$ cat src/rtl/pipe_pkg.sv
// pipe_pkg: shared pipeline payload types, default widths and the skid-register state encoding
package pipe_pkg;

   localparam int XLEN   = 32;
   localparam int REG_AW = 5;

   typedef struct packed {
      logic RegWrite;
      logic MemWrite;
      logic MemRead;
      logic Mem2Reg;
   } ex_mem_ctrl_t;

   typedef struct packed {
      ex_mem_ctrl_t      ctrl;
      logic              zero;
      logic [XLEN-1:0]   alu;
      logic [XLEN-1:0]   wdata;
      logic [REG_AW-1:0] rd;
   } ex_mem_payload_t;

   typedef enum logic [1:0] {EMPTY, FULL, SKID} skid_state_t;

   // Side-effecting control bits are suppressed for a bubble; Mem2Reg only steers a mux.
   function automatic ex_mem_ctrl_t bubble_ctrl(input ex_mem_ctrl_t c, input logic v);
      return '{RegWrite: c.RegWrite & v, MemWrite: c.MemWrite & v,
               MemRead: c.MemRead & v, Mem2Reg: c.Mem2Reg};
   endfunction

endpackage

$ cat src/rtl/pipe_skid_reg.sv
// pipe_skid_reg: payload-agnostic valid/ready register with an optional skid entry and flush
module pipe_skid_reg
   import pipe_pkg::*;
#(
   parameter int W    = 8,
   parameter bit SKID = 1'b1
) (
   input  logic         clk_i,
   input  logic         rst_n_i,
   input  logic         flush_i,
   input  logic         valid_i,
   output logic         ready_o,
   input  logic [W-1:0] data_i,
   output logic         valid_o,
   input  logic         ready_i,
   output logic [W-1:0] data_o
);

   skid_state_t  state_q, state_d;
   logic [W-1:0] main_q, skid_q;
   logic         rdy_q, accept, load_main, load_skid, drain_skid;

   // rdy_q doubles as the "out of reset" qualifier when there is no skid entry
   assign valid_o = (state_q != pipe_pkg::EMPTY);
   assign ready_o = SKID ? rdy_q : rdy_q & (ready_i | ~valid_o);
   assign accept  = valid_i & ready_o & ~flush_i;
   assign data_o  = main_q;

   // next state and which register captures what on this edge
   always_comb begin
      state_d    = state_q;
      load_main  = 1'b0;
      load_skid  = 1'b0;
      drain_skid = 1'b0;
      if (flush_i)
         state_d = pipe_pkg::EMPTY;
      else
         case (state_q)
            pipe_pkg::EMPTY: begin
               state_d   = accept ? pipe_pkg::FULL : pipe_pkg::EMPTY;
               load_main = accept;
            end
            pipe_pkg::FULL: begin
               if (ready_i) begin
                  state_d   = accept ? pipe_pkg::FULL : pipe_pkg::EMPTY;
                  load_main = accept;
               end else if (accept && SKID) begin
                  state_d   = pipe_pkg::SKID;
                  load_skid = 1'b1;
               end
            end
            default: begin
               state_d    = ready_i ? pipe_pkg::FULL : pipe_pkg::SKID;
               drain_skid = ready_i;
            end
         endcase
   end

   // state, registered ready and the two payload slots
   always_ff @(posedge clk_i or negedge rst_n_i) begin
      if (!rst_n_i) begin
         state_q <= pipe_pkg::EMPTY;
         rdy_q   <= 1'b0;
         main_q  <= '0;
         skid_q  <= '0;
      end else begin
         state_q <= state_d;
         rdy_q   <= (state_d != pipe_pkg::SKID);
         if (load_main)
            main_q <= data_i;
         else if (drain_skid)
            main_q <= skid_q;
         if (load_skid)
            skid_q <= data_i;
      end
   end

endmodule

$ cat src/rtl/ex_mem_stage.sv
// ex_mem_stage: EX/MEM pipeline register with valid/ready back-pressure, flush, bubble gating and stall counter
module ex_mem_stage
   import pipe_pkg::*;
#(
   parameter int XLEN   = pipe_pkg::XLEN,
   parameter int REG_AW = pipe_pkg::REG_AW,
   parameter bit SKID   = 1'b1,
   parameter int CNT_W  = 16
) (
   input  logic              clk_i,
   input  logic              rst_n_i,
   input  logic              flush_i,
   input  logic              valid_i,
   output logic              ready_o,
   input  logic              RegWrite_i,
   input  logic              MemWrite_i,
   input  logic              MemRead_i,
   input  logic              Mem2Reg_i,
   input  logic              Zero_i,
   input  logic [XLEN-1:0]   ALU_data_i,
   input  logic [XLEN-1:0]   writeData_i,
   input  logic [REG_AW-1:0] RDaddr_i,
   output logic              valid_o,
   input  logic              ready_i,
   output logic              RegWrite_o,
   output logic              MemWrite_o,
   output logic              MemRead_o,
   output logic              Mem2Reg_o,
   output logic              Zero_o,
   output logic [XLEN-1:0]   ALU_data_o,
   output logic [XLEN-1:0]   writeData_o,
   output logic [REG_AW-1:0] RDaddr_o,
   output logic [CNT_W-1:0]  stall_cnt_o
);

   // same field order as ex_mem_payload_t, sized by this instance's parameters
   typedef struct packed {
      ex_mem_ctrl_t      ctrl;
      logic              zero;
      logic [XLEN-1:0]   alu;
      logic [XLEN-1:0]   wdata;
      logic [REG_AW-1:0] rd;
   } payload_t;

   payload_t     pl_in, pl_out;
   ex_mem_ctrl_t ctrl_out;

   assign pl_in = {RegWrite_i, MemWrite_i, MemRead_i, Mem2Reg_i, Zero_i, ALU_data_i, writeData_i, RDaddr_i};

   pipe_skid_reg #(.W($bits(payload_t)), .SKID(SKID)) u_reg (
      .clk_i   (clk_i),
      .rst_n_i (rst_n_i),
      .flush_i (flush_i),
      .valid_i (valid_i),
      .ready_o (ready_o),
      .data_i  (pl_in),
      .valid_o (valid_o),
      .ready_i (ready_i),
      .data_o  (pl_out)
   );

   assign ctrl_out    = bubble_ctrl(pl_out.ctrl, valid_o);
   assign RegWrite_o  = ctrl_out.RegWrite;
   assign MemWrite_o  = ctrl_out.MemWrite;
   assign MemRead_o   = ctrl_out.MemRead;
   assign Mem2Reg_o   = ctrl_out.Mem2Reg;
   assign Zero_o      = pl_out.zero;
   assign ALU_data_o  = pl_out.alu;
   assign writeData_o = pl_out.wdata;
   assign RDaddr_o    = pl_out.rd;

   // saturating count of edges where a held entry is refused downstream
   always_ff @(posedge clk_i or negedge rst_n_i) begin
      if (!rst_n_i)
         stall_cnt_o <= '0;
      else if (valid_o && !ready_i && stall_cnt_o != '1)
         stall_cnt_o <= stall_cnt_o + 1'b1;
   end

endmodule

$ cat config.mk
export PLATFORM = ihp-sg13g2
export DESIGN_NAME = ex_mem_stage
export DESIGN_NICKNAME = d
export VERILOG_FILES = /design/src/rtl/pipe_pkg.sv /design/src/rtl/pipe_skid_reg.sv /design/src/rtl/ex_mem_stage.sv
export SDC_FILE = /design/constraint.sdc
export NUM_CORES = 1
export LEC_CHECK = 0
export CAP_MARGIN = 20
export CORE_ASPECT_RATIO = 0.75
export CORE_UTILIZATION = 40
export CTS_CLUSTER_DIAMETER = 80
export DETAILED_ROUTE_END_ITERATION = 8
export DONT_BUFFER_PORTS = 1
export HOLD_SLACK_MARGIN = 0.05
export PLACE_DENSITY = 0.68
export SLEW_MARGIN = 15
export SYNTH_ARGS = -nofsm -noshare
export SYNTH_HDL_FRONTEND = slang
export SYNTH_HIERARCHICAL = 1
export SYNTH_SLANG_ARGS = --single-unit
$ cat constraint.sdc
create_clock -name clk_i -period 1.35 [get_ports clk_i]
set_clock_uncertainty 0.05 [all_clocks]
set_input_delay 0 -clock clk_i [delete_from_list [all_inputs] [get_ports clk_i]]
set_output_delay 0 -clock clk_i [all_outputs]
set_load 0.02 [all_outputs]
==> metrics.cfg, run 1 <==
[outcome]
status=complete, but fails checks
violations=hold timing, fanout limit

[synth]
yosys_warnings=4
yosys-top-cells-count=mux2_1, dfrbpq_1, buf_16, inv_1, nand2_1
ys.flop_type=dfrbpq_1
netlist_area_um2=13900
syn_avg_cell_area_um2=27.8
yosysSeqAreaShare_pct=58.7
synth.most_common_cell=mux2_1
synth.distinct_cells=29
syn_inst=502
syn_nets=581
synth.top_cell.area_share_pct=58.7
yosysTopAreaCell=dfrbpq_1
synthTopCellsByArea=dfrbpq_1, mux2_1, buf_16
synth-seq-cells=167

[setup_path]
critical_path.max_stage_delay_ns=0.38
arrival_ns=1.48
crit_buf_inv=2
crit_fanout=4
crit_chain=and2_2 > nand4_1 > buf_4 > mux2_1 > dlygate4sd3_1
crit_path_start_kind=flop
cp_data_required_time_ns=1.55
critPathTopFamily=buffers and inverters
cp-end-kind=flop
crit_type=flop to flop
critPathSlowestCell=dlygate4sd3_1

[detailed_routing]
metal2Wirelength_mm=13.3
drt_iter0_markers=228
wl_metal4_um=153
wirelength_mm=24.6
drtAntennaViolNets=0
dr_wl_metal3_mm=11.2
vias=4454
drcViolationCount=0
wire_per_inst_um=36.2
firstDrtPassIters=4
vias_per_cell=6.56

[sta]
worstMarginPinSlew_ns=0.301
final-setup-viol-count=0
slew_headroom_pct=88.0
timing.final.ws_setup_ns=0.0725
post-route-min-period_ns=1.28
whs_ns=-0.300
final_hold_viol_count=167
report.final.slew_viol_count=0
fin_crit_sh_pct=94.6
rsz0062_at_grt=false
drv_fanout=1
fmax_mhz=783

[pwr]
power_density_nw_per_um2=1040
p_seq_share_pct=58.7
p_int_w=0.0139
p_sw_share_pct=20.3
combinationalPowerShare_pct=11.8
clockPowerShare_pct=29.5
power_leakage_nw=1250
p_sw_w=0.00354
peakVddDrop_uv=7600

[global_route]
grt_pass1_wl_mm=37.3
grt_pass1_vias=4913
antenna_found_initial=0
grt-ovfl-total=0
grt_max_degree=168
grt_use_total_pct=6.59

[floorplanning]
well_tap_count=0
start_util_pct=40.9
die_h_um=197
die_area_um2=49300
rows=42
io_pins=171
die_width_um=251
core_area_um2=34100

[clock_network]
clkTransAtPathRegs_ns=0.03
cts_num_sinks=167
cts_tree=built
h-tree-depth=5
root_buffer=buf_8
cts_buffer_depth=3
cts_made_buffers=49
cts_hold_buf=81
clk_latency_ns=0.37

[place]
dpl_cell_area_um2=13700
placed_cells=533
dp.final_hpwl_mm=17.3
dp_slack_ns=-0.00820
place.gp.congestion=0.529
port_buffers=0

[layout]
instances_no_fill=679
antenna_cells=0
drive_gt1_share_pct=12.7
syn_to_final_growth_pct=19.7
layout.nets=753
finalInstanceArea_um2=16700

[hold_path]
hold_class=primary input to asynchronous set/reset pin

[flow_run]
cap_violations=0

-- logic make-up after synthesis --
group	count (synthesis)	share of synthesized area [%]
buffers and inverters	40	6.76
flip-flops	167	58.7
AND/OR/NAND/NOR	49	3.54
XOR/XNOR	6	0.624
AO/OA/AOI/OAI	13	0.885
multiplexers	227	29.5
-- metrics by stage --
stage / total power, W / util, % / TNS, ns / hold WS, ns
global route: 0.0180 / 48.9 / 0 / -0.271
detailed placement: 0.0121 / 40.1 / -0.0304 / 0.00884
finish: 0.0174 / 48.9 / 0 / -0.300
CTS: 0.0175 / 48.6 / 0 / -0.238
floorplan: 0.0116 / - / 0 / 0.00278
global placement: 0.0120 / 40.1 / 0 / 0.00975
-- routing by layer --
layer,global-route usage (%),share of wire (%),up-vias
Metal4,0,0.62,0
Metal5,0,0,-
Metal1,-,-,2284
Metal3,11.1,45,56
Metal2,15.7,54,2114
-- power groups by stage --
stage	sequential, W	clock, W	combinational [W]
2_1_floorplan	0.0100	0	0.00155
3_3_place_gp	0.0103	0	0.00176
3_5_place_dp	0.0103	0	0.00184
4_1_cts	0.0103	0.00521	0.00202
5_1_grt	0.0104	0.00542	0.00221
6_report	0.0102	0.00514	0.00205
-- final cells by class --
type	count	area [um^2]
clock inverters	7	38.1
flip-flops and latches	167	8180
inverters	12	65.3
fillers	1760	17400
multi-input cells	295	4820
clock buffers	49	1500
repair buffers	149	2080
-- flip-flops by register name (all words and copies together) (netlist names) --
| signal | flops |
|---|---|
| u_reg/skid_q | 74 |
| u_reg/state_q | 2 |
| u_reg/data_o | 74 |
| u_reg/ready_o | 1 |
| stall_cnt_o | 16 |
-- worst paths after layout --
kind / depth (start not counted) / slack, ns / to / start
worst min register to register: 1 / 0.26 / u_reg/skid_q[18]$_DFFE_PN0P_ / u_reg/skid_q[18]$_DFFE_PN0P_
max in group asynchronous: 0 / 1.43 / u_reg/data_o[57]$_DFFE_PN0P_ / rst_n_i
min in group clk_i: 5 / 0.09 / u_reg/data_o[70]$_DFFE_PN0P_ / valid_i
worst max-delay path: 5 / 0.07 / u_reg/skid_q[66]$_DFFE_PN0P_ / u_reg/ready_o$_DFF_PN0_
worst max register to register: 5 / 0.07 / u_reg/skid_q[66]$_DFFE_PN0P_ / u_reg/ready_o$_DFF_PN0_
worst min-delay path: 0 / -0.30 / u_reg/skid_q[31]$_DFFE_PN0P_ / rst_n_i
-- cells in the final DEF, fill, tap and decap left out, types with 2 or more instances in the layout --
cell and instances:
mux2_1 227, dfrbpq_1 166, dlygate4sd3_1 81, buf_8 46
buf_1 39, inv_1 19, buf_16 16, buf_2 11
nand2_1 8, nor3_1 7, a21oi_1 7, nand4_1 5
o21ai_1 5, xor2_1 5, buf_4 5, and2_1 4
nor2b_1 4, nand3_1 4, nor4_2 3, nand2b_1 3
or2_1 3, nor2_1 2
-- what timing repair did --
action                                 4_1_cts  5_1_grt
resized for setup                            2       11
endpoints found under the hold margin      325      167
setup endpoints to repair                    7       60
setup buffers                                0        9
pin swaps                                    0        4
No activity file was read; power rests on OpenSTA's default activity.
==> inputs of run 2 (changes only) <==
--- a/config.mk
+++ b/config.mk
@@ -5,6 +5,7 @@
 export SDC_FILE = /design/constraint.sdc
 export NUM_CORES = 1
 export LEC_CHECK = 0
+export ABC_AREA = 1
 export CAP_MARGIN = 20
 export CORE_ASPECT_RATIO = 0.75
 export CORE_UTILIZATION = 40
@@ -12,7 +13,7 @@
 export DETAILED_ROUTE_END_ITERATION = 8
 export DONT_BUFFER_PORTS = 1
 export HOLD_SLACK_MARGIN = 0.05
-export PLACE_DENSITY = 0.68
+export PLACE_DENSITY = 0.67
 export SLEW_MARGIN = 15
 export SYNTH_ARGS = -nofsm -noshare
 export SYNTH_HDL_FRONTEND = slang
==> run 2 against run 1 <==
The run ends with hold timing, fanout limit, setup timing unresolved. Final area rose by 12%. Utilization up 1.5 points. Non-clock buffer count rose by 106. Largest power group unchanged. Hold slack better by 0.00063 ns. Fmax decreased by 17%. Setup slack lost 0.25 ns. Critical endpoint is now stall_cnt_o[11]$_DFFE_PN0P_. Critical path depth rose by 6. Global-route usage up 1.4 points. Sequential share of layout area shrank 5.3 points. Via count rose by 65%.
==> metrics.cfg, run 2 <==
[layout]
mostFrequentLayoutCells=nand2_1, inv_1, nand3_1
drive_gt1_share_pct=10.2  ; -2.4 points
antenna_cells=0  ; unchanged
finalInstanceArea_um2=18700  ; +12%
instances_no_fill=1262  ; +86%
layout.nets=1335  ; +77%
syn_to_final_growth_pct=24.5
fin_util_pct=50.4  ; +1.5 points
layout_commonest_cell=nand2_1

[global_route]
grt_pass1_vias=7540  ; +53%
top_usage_layer=Metal2
antenna_found_initial=0  ; unchanged
grt_use_total_pct=8.01  ; +1.4 points
grtUsagemetal4_pct=0.105  ; +0.11 points
gr-usage-metal3_pct=14.0  ; +2.9 points
grt_pass1_wl_mm=50.0  ; +34%
grtUsagemetal2_pct=18.3  ; +2.6 points
grt-ovfl-total=0  ; unchanged
grt_max_degree=168  ; unchanged

[sta]
fin_setup_tns_ns=-2.56  ; -2.56 ns
rsz0062_at_grt=true
worstMarginPinSlew_ns=0.266  ; -0.0346 ns
slew_headroom_pct=89.4  ; +1.4 points
post-route-min-period_ns=1.53  ; +0.253 ns
report.final.slew_viol_count=0  ; unchanged
fin_crit_sh_pct=113  ; +19 points
fmax_mhz=653  ; -17%
drv_fanout=1  ; unchanged
timing.final.ws_setup_ns=-0.181  ; -0.253 ns
whs_ns=-0.300  ; +0.000635 ns
final-setup-viol-count=16  ; +16
final_hold_viol_count=167  ; unchanged

[detailed_routing]
firstDrtPassIters=4  ; unchanged
drt_iter0_markers=300  ; +32%
drcViolationCount=0  ; unchanged
wirelength_mm=32.4  ; +32%
wl_metal4_um=592  ; +290%
dr_wl_metal3_mm=15.2  ; +36%
vias=7342  ; +65%
vias_per_cell=5.82  ; -11%
metal2Wirelength_mm=16.6  ; +25%
wire_per_inst_um=25.7  ; -29%
drtAntennaViolNets=0  ; unchanged

[clock_network]
cts_made_buffers=49  ; unchanged
clk_latency_ns=0.37  ; about the same
cts_tree=built
cts_buffer_depth=3  ; unchanged
cts_num_sinks=167  ; unchanged
root_buffer=buf_8
clkTransAtPathRegs_ns=0.03  ; about the same
h-tree-depth=5  ; unchanged

[setup_path]
crit_type=flop to flop
rr_worst_depth=11  ; +6
arrival_ns=1.73  ; +0.25 ns
cp-end-kind=flop
crit_fanout=8  ; +4
crit_path_start_kind=flop
cp_data_required_time_ns=1.55  ; about the same

[floorplanning]
rows=44  ; +4.8%
io_pins=171  ; unchanged
die_width_um=259  ; +3.3%
start_util_pct=40.5  ; -0.35 points
die_area_um2=52500  ; +6.5%
core_area_um2=37100  ; +8.7%
well_tap_count=0  ; unchanged
die_h_um=203  ; +3.1%

[synth]
yosys-top-cells-count=nand2_1, dfrbpq_1, inv_1, nand3_1, o21ai_1
netlist_area_um2=15000  ; +7.8%
yosysSeqAreaShare_pct=54.4  ; -4.2 points
synthTopCellsByArea=dfrbpq_1, nand2_1, nand3_1
synth.most_common_cell=nand2_1
syn_nets=1099  ; +89%
synth.distinct_cells=21  ; -28%
syn_inst=1020  ; +100%
yosys_warnings=4  ; unchanged
yosysTopAreaCell=dfrbpq_1
syn_avg_cell_area_um2=14.7  ; -47%
ys.flop_type=dfrbpq_1
synth.top_cell.area_share_pct=54.4  ; -4.2 points
synth-seq-cells=167  ; unchanged

[place]
dpl_cell_area_um2=15600  ; +13%
placed_cells=1098  ; +110%
dp.final_hpwl_mm=22.3  ; +29%
place.gp.congestion=0.518  ; -2.1%
port_buffers=0  ; unchanged

[pwr]
peakVddDrop_uv=23300  ; +210%
power_leakage_nw=1280  ; +2.4%
power_density_nw_per_um2=817  ; -22%

[outcome]
violations=hold timing, fanout limit, setup timing
status=complete, but fails checks

[hold_path]
hold_class=primary input to asynchronous set/reset pin

[flow_run]
cap_violations=0  ; unchanged

## run 2: cell types whose count changed after synthesis, moves of 14 or more
cell	previous run	this run
buf_16	14	0
buf_4	3	19
inv_1	12	166
nand2_2	0	21
nand3_1	4	166
nand2_1	8	245
o21ai_1	5	148
buf_2	3	44
mux2_1	227	0
## run 2: critical path, stage by stage, from the launching register on
cell and delay (ns):
dfrbpq_2 0.19, nand2_2 0.06, nor3_2 0.10, nand4_1 0.16, nor3_2 0.12, nand4_1 0.16
nor3_2 0.12, nand3_1 0.13, buf_4 0.13, nand2_2 0.09, nand2_1 0.07, nand2_1 0.04
## run 2: layout make-up
cell class,instances,area [um^2]
inverter,168,918
timing repair buffer,255,2820
sequential,167,8190
clock buffer,50,1510
multi-input combinational,615,5240
fill,2114,18400
clock inverter,7,38.1
## run 2: power by group
group | internal (W) | switching, W
Clock | 0.00354 | 0.00166
Sequential | 0.00803 | 0.000630
Combinational | 0.000641 | 0.000785
## run 2: final timing paths
check,slack [ns],startpoint,to
hold / removal,-0.30,rst_n_i,u_reg/data_o[33]$_DFFE_PN0P_
setup reg to reg,-0.18,stall_cnt_o[1]$_DFFE_PN0P_,stall_cnt_o[11]$_DFFE_PN0P_
hold reg to reg,0.24,u_reg/skid_q[19]$_DFFE_PN0P_,u_reg/skid_q[19]$_DFFE_PN0P_
setup / recovery,-0.18,stall_cnt_o[1]$_DFFE_PN0P_,stall_cnt_o[11]$_DFFE_PN0P_
max in group asynchronous,1.38,rst_n_i,u_reg/data_o[21]$_DFFE_PN0P_
min in group clk_i,0.06,ready_i,u_reg/data_o[45]$_DFFE_PN0P_
## run 2: repair_timing
item	CTS	global route
endpoints found under the setup margin	16	32
hold endpoints to repair	334	170
setup buffers	17	4
pin swaps	0	3
hold buffers	88	1
gates resized for setup	2	12
## run 2: cells by family after synthesis
kind of cell / after synthesis / synth area share, %
AO/OA/AOI/OAI: 152 / 9.17
XOR/XNOR: 5 / 0.483
buffers and inverters: 238 / 10.9
flip-flops: 167 / 54.4
AND/OR/NAND/NOR: 458 / 25.0
## run 2: metal layers
metal	vias to the layer above	share of wire (%)
Metal4	0	1.8
Metal1	3832	-
Metal2	3382	51
Metal3	128	47
Metal5	-	0
## run 2: through the flow
step           power (W)  setup slack, ns
2_1_floorplan    0.00952           -0.234
3_3_place_gp     0.00991           -0.102
3_5_place_dp     0.00996           -0.152
4_1_cts           0.0154           -0.148
5_1_grt           0.0159           -0.276
6_report          0.0153           -0.181
==> inputs of run 3 (changes only) <==
--- a/config.mk
+++ b/config.mk
@@ -13,7 +13,6 @@
 export DETAILED_ROUTE_END_ITERATION = 8
 export DONT_BUFFER_PORTS = 1
 export HOLD_SLACK_MARGIN = 0.05
-export PLACE_DENSITY = 0.67
 export SLEW_MARGIN = 15
 export SYNTH_ARGS = -nofsm -noshare
 export SYNTH_HDL_FRONTEND = slang
==> run 3 against run 2 <==
Clock-buffer cell count down 1. Largest power group unchanged. Register-to-register slack better by 0.08 ns. Global-route usage down 0.27 points. Critical endpoint is now stall_cnt_o[12]$_DFFE_PN0P_. Critical path depth up 1. Die area unchanged. Critical path type unchanged. The flow still finishes with violations (hold timing, fanout limit, setup timing). Sequential cell count unchanged. Utilization up 0.064 points. Sequential power about the same. Non-clock buffer count down 8.
==> metrics.cfg, run 3 (synthesized netlist as in run 2, its figures left out) <==
[outcome]
violations=hold timing, fanout limit, setup timing
status=complete, but fails checks

[sta]
slew_headroom_pct=90.1  ; +0.73 points
drv_fanout=1  ; unchanged
worstMarginPinSlew_ns=0.248  ; -0.0184 ns
fmax_mhz=690  ; +5.7%
report.final.slew_viol_count=0  ; unchanged
rsz0062_at_grt=true
post-route-min-period_ns=1.45  ; -0.0819 ns
whs_ns=-0.310  ; -0.00991 ns
final-setup-viol-count=16  ; unchanged
final_hold_viol_count=167  ; unchanged
fin_crit_sh_pct=107  ; -6.1 points
fin_setup_tns_ns=-1.38  ; +1.18 ns
timing.final.ws_setup_ns=-0.0991  ; +0.0819 ns

[clock_network]
h-tree-depth=5  ; unchanged
clk_latency_ns=0.37  ; about the same
cts_buffer_depth=3  ; unchanged
cts_made_buffers=49  ; unchanged
cts_num_sinks=167  ; unchanged
clkTransAtPathRegs_ns=0.03  ; about the same
cts_tree=built
root_buffer=buf_8

[place]
port_buffers=0  ; unchanged
dp_slack_ns=-0.117  ; +0.0342 ns
dp.final_hpwl_mm=21.4  ; -3.8%
place.gp.congestion=0.519  ; +0.29%

[setup_path]
arrival_ns=1.65  ; -0.08 ns
crit_path_start_kind=flop
cp_data_required_time_ns=1.55  ; about the same
crit_fanout=3  ; -5
crit_type=flop to flop
cp-end-kind=flop

[layout]
multi_input_area_um2=5240  ; about the same
fillers=2103  ; -0.52%
layout.nets=1327  ; -0.60%
antenna_cells=0  ; unchanged
drive_gt1_share_pct=9.74  ; -0.49 points
syn_to_final_growth_pct=24.7
mostFrequentLayoutCells=nand2_1, inv_1, nand3_1
seq_area_um2=8190  ; unchanged
layout_commonest_cell=nand2_1

[global_route]
grt_pass1_vias=7538  ; -0.027%
grt_max_degree=168  ; unchanged
antenna_found_initial=0  ; unchanged
grt_use_total_pct=7.75  ; -0.27 points
grt_pass1_wl_mm=48.8  ; -2.6%
grt-ovfl-total=0  ; unchanged

[floorplanning]
die_area_um2=52500  ; unchanged
rows=44  ; unchanged
die_h_um=203  ; unchanged
well_tap_count=0  ; unchanged
start_util_pct=40.5  ; unchanged
core_area_um2=37100  ; unchanged
io_pins=171  ; unchanged
die_width_um=259  ; unchanged

[detailed_routing]
drcViolationCount=0  ; unchanged
drt_iter0_markers=268  ; -11%
vias=7124  ; -3.0%
wire_per_inst_um=24.6  ; -4.1%
vias_per_cell=5.69  ; -2.3%
wirelength_mm=30.9  ; -4.8%
drtAntennaViolNets=0  ; unchanged
firstDrtPassIters=4  ; unchanged

[pwr]
power_density_nw_per_um2=814  ; -0.34%
power_leakage_nw=1290  ; +0.29%
p_total_w=0.0153  ; -0.22%
peakVddDrop_uv=16100  ; -31%

[hold_path]
hold_class=primary input to asynchronous set/reset pin

[flow_run]
cap_violations=0  ; unchanged

==> run 3: cell types whose count changed in the layout (fill, tap and decap cells not counted), moves of 2 or more <==
cell / change
buf_4: -2
dlygate4sd3_1: +4
buf_1: -4
buf_2: -10
buf_8: +4
dlygate4sd2_1: -2
==> run 3: metrics by stage <==
step | utilization (%) | instances | cell area [um^2]
floorplan | - | 1020 | 15000
global route | 50.5 | 1253 | 18700
finish | 50.5 | 1253 | 18700
CTS | 50.3 | 1248 | 18700
detailed placement | 42.1 | 1100 | 15600
global placement | 42.1 | 1100 | 15600
==> run 3: timing repair <==
action	CTS	global route
setup buffers	1	7
gates resized for setup	2	15
pin swaps	0	6
endpoints found under the hold margin	334	186
setup endpoints to repair	16	29
gates cloned	0	0
hold buffers	91	1
==> run 3: path summary, 6_finish.rpt <==
kind / startpoint / to / slack (ns) / cells past startpoint
max: stall_cnt_o[1]$_DFFE_PN0P_ / stall_cnt_o[12]$_DFFE_PN0P_ / -0.1 / 12
min: rst_n_i / u_reg/data_o[31]$_DFFE_PN0P_ / -0.31 / 0
max reg2reg: stall_cnt_o[1]$_DFFE_PN0P_ / stall_cnt_o[12]$_DFFE_PN0P_ / -0.1 / 12
min reg2reg: u_reg/skid_q[39]$_DFFE_PN0P_ / u_reg/skid_q[39]$_DFFE_PN0P_ / 0.24 / 2
max in group asynchronous: rst_n_i / u_reg/data_o[13]$_DFFE_PN0P_ / 1.35 / 0
min in group clk_i: ready_i / u_reg/data_o[36]$_DFFE_PN0P_ / 0.04 / 6
==> run 3: worst max-delay path, cell delays in order (launching register included) <==
cell and delay [ns]:
dfrbpq_2 0.18, nand2_2 0.06, nor3_2 0.08, nand4_1 0.15, nor3_2 0.11, nand4_1 0.16, nor3_2 0.11, nand3_1 0.11
buf_4 0.12, buf_2 0.08, nand2_2 0.03, nand2_2 0.04, nand2_2 0.03
==> run 3: report_power, final <==
part | internal [W] | switching [W]
clock network | 0.00353 | 0.00165
registers | 0.00803 | 0.000628
logic | 0.000656 | 0.000760
==> run 3: final cells by class <==
| class | instances | area share, % |
|---|---|---|
| inverter | 168 | 4.90 |
| clock buffer | 49 | 8.03 |
| multi-input combinational | 615 | 27.9 |
| timing repair buffer | 247 | 15.2 |
| sequential | 167 | 43.7 |
| clock inverter | 7 | 0.203 |
==> run 3: per-layer routing <==
metal	global-route usage, %	part of all wire, %	routed length, um
Metal2	17.8	52	16000
Metal3	13.5	47	14500
Metal4	0	1.2	355
Metal5	0	0	0
